## src/rtl/pulse_pkg.sv

```systemverilog
// rtl/pulse_pkg.sv - shared constants and state type for the psi pulse-width link
package pulse_pkg;
    localparam int PULSE_WIDTH   = 8;
    localparam int PULSE_MIN_GAP = 2;

    typedef enum logic [1:0] {
        IDLE = 2'd0,
        HIGH = 2'd1,
        GAP  = 2'd2
    } state_t;
endpackage

```

## src/rtl/pulse_tx_if.sv

```systemverilog
// rtl/pulse_tx_if.sv - valid/ready word handshake into the pulse transmitter
interface pulse_tx_if
    import pulse_pkg::*;
#(
    parameter int WIDTH = PULSE_WIDTH
) ();
    logic             in_valid;
    logic [WIDTH-1:0] in_data;
    logic             in_ready;

    modport master (output in_valid, output in_data, input  in_ready);
    modport slave  (input  in_valid, input  in_data, output in_ready);
endinterface

```

## src/rtl/pulse_tx_load_down_counter.sv

```systemverilog
// rtl/pulse_tx_load_down_counter.sv - loadable down counter that saturates at zero
module load_down_counter #(
    parameter int W = 8
) (
    input  logic         clk,
    input  logic         rst,
    input  logic         i_load,
    input  logic [W-1:0] i_load_val,
    input  logic         i_dec,
    output logic         o_zero
);
    logic [W-1:0] r_count;

    always_ff @(posedge clk) begin
        if (rst) begin
            r_count <= '0;
        end else if (i_load) begin
            r_count <= i_load_val;
        end else if (i_dec && (r_count != '0)) begin
            r_count <= r_count - W'(1);
        end
    end

    assign o_zero = (r_count == '0);
endmodule

```

## src/rtl/pulse_tx.sv

```systemverilog
// rtl/pulse_tx.sv - sends each word D as D+1 high cycles on psi, then MIN_GAP low cycles
module pulse_tx
    import pulse_pkg::*;
#(
    parameter int WIDTH   = PULSE_WIDTH,
    parameter int MIN_GAP = PULSE_MIN_GAP
) (
    input  logic       clk,
    input  logic       rst,
    pulse_tx_if.slave  s_in,
    output logic       psi,
    output logic       busy,
    output logic       done
);
    state_t           r_state;
    state_t           w_next;
    logic             r_full;
    logic [WIDTH-1:0] r_hold;
    logic             r_psi;
    logic             w_xfer;
    logic             w_take;
    logic             w_hi_load;
    logic             w_hi_dec;
    logic             w_hi_zero;
    logic             w_gap_load;
    logic             w_gap_dec;
    logic             w_gap_zero;

    assign s_in.in_ready = !r_full;
    assign w_xfer        = s_in.in_valid && !r_full;

    // A write and a load on the same edge both take effect; the write wins the full flag.
    always_ff @(posedge clk) begin
        if (rst) begin
            r_full <= 1'b0;
            r_hold <= '0;
        end else begin
            if (w_take) begin
                r_full <= 1'b0;
            end
            if (w_xfer) begin
                r_full <= 1'b1;
                r_hold <= s_in.in_data;
            end
        end
    end

    always_ff @(posedge clk) begin
        if (rst) begin
            r_state <= IDLE;
            r_psi   <= 1'b0;
        end else begin
            r_state <= w_next;
            r_psi   <= (w_next == HIGH);
        end
    end

    always_comb begin
        w_next     = r_state;
        w_take     = 1'b0;
        w_hi_load  = 1'b0;
        w_hi_dec   = 1'b0;
        w_gap_load = 1'b0;
        w_gap_dec  = 1'b0;
        case (r_state)
            IDLE: begin
                if (r_full) begin
                    w_hi_load = 1'b1;
                    w_take    = 1'b1;
                    w_next    = HIGH;
                end
            end
            HIGH: begin
                if (w_hi_zero) begin
                    w_gap_load = 1'b1;
                    w_next     = GAP;
                end else begin
                    w_hi_dec = 1'b1;
                end
            end
            GAP: begin
                if (!w_gap_zero) begin
                    w_gap_dec = 1'b1;
                end else if (r_full) begin
                    w_hi_load = 1'b1;
                    w_take    = 1'b1;
                    w_next    = HIGH;
                end else begin
                    w_next = IDLE;
                end
            end
            default: w_next = IDLE;
        endcase
    end

    load_down_counter #(.W(WIDTH)) u_hi_cnt (
        .clk        (clk),
        .rst        (rst),
        .i_load     (w_hi_load),
        .i_load_val (r_hold),
        .i_dec      (w_hi_dec),
        .o_zero     (w_hi_zero)
    );

    load_down_counter #(.W(8)) u_gap_cnt (
        .clk        (clk),
        .rst        (rst),
        .i_load     (w_gap_load),
        .i_load_val (8'(MIN_GAP - 1)),
        .i_dec      (w_gap_dec),
        .o_zero     (w_gap_zero)
    );

    assign psi  = r_psi;
    assign busy = (r_state != IDLE);
    assign done = (r_state == GAP) && w_gap_zero;
endmodule

```

## src/flat_wrapper.sv

```systemverilog
// flat-port wrapper written by rule: the top's interface ports become plain ports
module pulse_tx_flat import pulse_pkg::*;
#(
    parameter int WIDTH   = PULSE_WIDTH,
    parameter int MIN_GAP = PULSE_MIN_GAP
)
  (clk, rst, psi, busy, done, s_in_in_valid, s_in_in_data, s_in_in_ready);
  pulse_tx_if #(.WIDTH(WIDTH)) s_in_i ();
  input  logic clk;
  input  logic rst;
  output logic psi;
  output logic busy;
  output logic done;
  input wire logic [$bits(s_in_i.in_valid)-1:0] s_in_in_valid;
  input wire logic [$bits(s_in_i.in_data)-1:0] s_in_in_data;
  output wire logic [$bits(s_in_i.in_ready)-1:0] s_in_in_ready;
  assign s_in_i.in_valid = s_in_in_valid;
  assign s_in_i.in_data = s_in_in_data;
  assign s_in_in_ready = s_in_i.in_ready;
  pulse_tx #(.WIDTH(WIDTH), .MIN_GAP(MIN_GAP)) u_core (.clk(clk), .rst(rst), .s_in(s_in_i), .psi(psi), .busy(busy), .done(done));
endmodule
```

## config.mk

```make
export PLATFORM = asap7
export DESIGN_NAME = pulse_tx_flat
export DESIGN_NICKNAME = d
export VERILOG_FILES = /design/src/rtl/pulse_pkg.sv /design/src/rtl/pulse_tx_if.sv /design/src/rtl/pulse_tx_load_down_counter.sv /design/src/rtl/pulse_tx.sv /design/src/flat_wrapper.sv
export SDC_FILE = /design/constraint.sdc
export NUM_CORES = 1
export LEC_CHECK = 0
export ABC_AREA = 1
export BUFFER_PORTS_ARGS = -buffer_cell BUFx3_ASAP7_75t_R
export CAP_MARGIN = 20
export CORE_UTILIZATION = 59
export CORNER = BC
export DETAILED_ROUTE_END_ITERATION = 10
export PLACE_DENSITY = 0.81
export SLEW_MARGIN = 20
export SYNTH_ARGS = -nofsm -noshare
export SYNTH_HDL_FRONTEND = slang
export SYNTH_SLANG_ARGS = --single-unit
```

## constraint.sdc

```tcl
# times in ps, capacitances in fF
create_clock -name clk -period 230 [get_ports clk]
set_clock_uncertainty 20 [all_clocks]
set_input_delay 46 -clock clk [delete_from_list [all_inputs] [get_ports clk]]
set_output_delay 46 -clock clk [all_outputs]
set_load 0.5 [all_outputs]
```

==> out/results.ini <==
[run_status]
status = complete, no violations

[logic_synthesis]
ys_ff_latch = 27
yosysSeqAreaShare = 0.332
yosys_warnings = 1
async_flop_share = 0
synth_comb_area_leader = simple AND/OR/NAND/NOR gates
ys.flop_type = DFFHQNx1
synth_cell_types = 23
yosys.area_share.simple = 0.334
synthCells = 185
synth_compound_area_frac = 0.229
yosysTopAreaCell = DFFHQNx1
synth_top_area_share = 0.332
synth_fa_ha_area_frac = 0
avgSynthCellArea_um2 = 0.128
synth_area_um2 = 23.7
synth_xor_area_frac = 0.0473
syn-num-nets = 196
synth_area_leaders = DFFHQNx1, NAND2x1, OAI21x1

[global_route]
grt_pass1_wl_um = 669
grtUsageTotal = 0.0761
grt_pass1_vias = 1569
grt_max_degree = 17
overflow = 0

[sta]
hold_viol = 0
maxSlewHeadroom = 0.804
setup_viol = 0
clock.fmax_ghz = 4.44
fin_crit_sh = 0.980
final_max_slew_viol_count = 0
setup-tns-final_ps = 0
final.setup.worst_slack_ps = 4.69
tightest_slew_ps = 62.6
rsz0062_at_grt = no
finalCriticalPeriod_ps = 225

[cells_and_area]
multi_input_area_um2 = 14.5
num-fill-cells = 185
diodes = 0
area_growth_syn_to_layout_pct = 21.0
final_common_cell = BUFx3
layout.nets = 233
final_cell_mix = BUFx3, NAND2x1, DFFHQNx1
seq_area_um2 = 7.89
drive_above_1_share = 0.380

[worst_setup_path]
rr_startpoint = u_core.u_hi_cnt.r_count[0]
endpoint = done
crit_fanout = 4
crit_type = flop to output pin
r2r-end = u_core.u_gap_cnt.r_count[7]
required_ps = 164
end_kind = output pin
rrSetupSlack_ps = 5
reg2reg_depth = 7
crit_arrival_ps = 159
crit_start = u_core.u_gap_cnt.r_count[5]
worst_setup_path_start_kind = flop

[clocking]
cts_tree = done
cts_max_path_buffers = 2
path_clk_slew_ps = 37
clock_latency_ps = 40
cts_htree_levels = 1
root_buffer = BUFx2
cts_buffers = 3
numClockSinks = 27

[detailed_routing]
drtAntennaViolNets = 0
via_per_inst = 6.13
dr_wl_m4_um = 27
drtIter0Drc = 19
drc_errors = 0
dr.pass1.iters = 2
vias = 1636
wl_m2_um = 155
wl_m3_um = 217
routedWlPerCell_um = 1.53
top_layer = M5
wirelength_um = 408

[placement]
post-place-ws_ps = 13.7
hpwl_um = 318
gp_congestion = 0.482
numPortBuffers = 14

[worst_hold_path]
min_path_type = primary input to flop

[floorplanning]
rows = 23
coreArea_um2 = 38.9
fp.dieW_um = 8.34
io_pins = 15
die_h_um = 8.34
start_util = 0.610
dieArea_um2 = 69.6

[power_and_ir_drop]
ir_drop_mv = 6.32
pwr_density_cell_nw_per_um2 = 21300
p_leak_uw = 0.0190

[run]
drv_cap = 0

-- logic make-up after synthesis --
| family | Yosys count |
|---|---|
| xor gates and xnor gates | 7 |
| buffers and inverters | 28 |
| AOI/OAI and AO/OA | 48 |
| DFF | 27 |
| and+or+nand+nor | 75 |
-- layer usage --
metal	vias up	global-route usage
M1	671	-
M2	909	0.158
M3	47	0.167
M4	9	0.0218
M5	0	0.0197
M6	0	0
M7	-	0
-- how the worst min path moves through the flow --
stage / start / end / cells past startpoint
floorplan: u_core.u_gap_cnt.r_count[7] / u_core.u_gap_cnt.r_count[7] / 1
global placement: u_core.u_gap_cnt.r_count[7] / u_core.u_gap_cnt.r_count[7] / 1
detailed placement: u_core.u_gap_cnt.r_count[7] / u_core.u_gap_cnt.r_count[7] / 1
CTS: s_in_in_data[0] / u_core.r_hold[0] / 2
global route: s_in_in_data[0] / u_core.r_hold[0] / 2
finish: s_in_in_data[0] / u_core.r_hold[0] / 2
-- repair_timing --
action                                 in CTS  in global routing
gates cloned                                0                  0
gates resized for setup                     2                  1
setup buffers                               3                  9
pin swaps                                   0                  2
hold buffers                                1                  0
setup endpoints to repair                   1                  1
endpoints found under the hold margin       4                  0
-- cells in the mapped netlist (all sizes together), types with 3 or more instances --
cell and n:
AND2 3, NAND2 33, AO21 6, INV 24
OA211 9, XNOR2 3, AOI21 10, BUF 4
XOR2 4, OAI21 18, NOR2 27, DFFHQN 27
OA21 4, NAND3 7
-- worst max-delay path, stage by stage, from the launching register on --
cell	delay, ps
DFFHQNx1	52
NAND2x2	14
NOR2x1	12
AND5x1	29
BUFx3	13
-- cell type report --
cell class | count | share of cell area
clock buffers | 4 | 0.0228
inverters | 24 | 0.0386
multi-input cells | 130 | 0.506
flip-flops and latches | 27 | 0.275
well taps | 46 | 0.0467
repair buffers | 36 | 0.111
-- sequential cells by signal, indices dropped and copies added, names as in the netlist --
signal / count
u_core.r_full: 1
u_core.r_state: 1
u_core.r_hold: 8
u_core.psi: 1
u_core.u_gap_cnt.r_count: 8
u_core.u_hi_cnt.r_count: 8
-- report_power, final --
part	total (uW)	switching (uW)	leakage, uW	internal (uW)
clock network	135	58.5	0.000587	76.2
registers	221	16.9	0.00443	205
logic	256	146	0.0140	110
total	612	221	0.0190	390
-- stage by stage --
stage | power (uW) | hold slack, ps | cells | util | instance area, um^2
2_1_floorplan | 439 | 16.5 | 185 | - | 23.7
3_3_place_gp | 467 | 18.3 | 250 | 0.689 | 26.8
3_5_place_dp | 471 | 19.3 | 250 | 0.689 | 26.8
4_1_cts | 606 | 2.45 | 258 | 0.716 | 27.9
5_1_grt | 628 | 1.15 | 267 | 0.738 | 28.7
6_report | 612 | 1.99 | 267 | 0.738 | 28.7
Note: power is estimated with default switching activity, not from simulation.
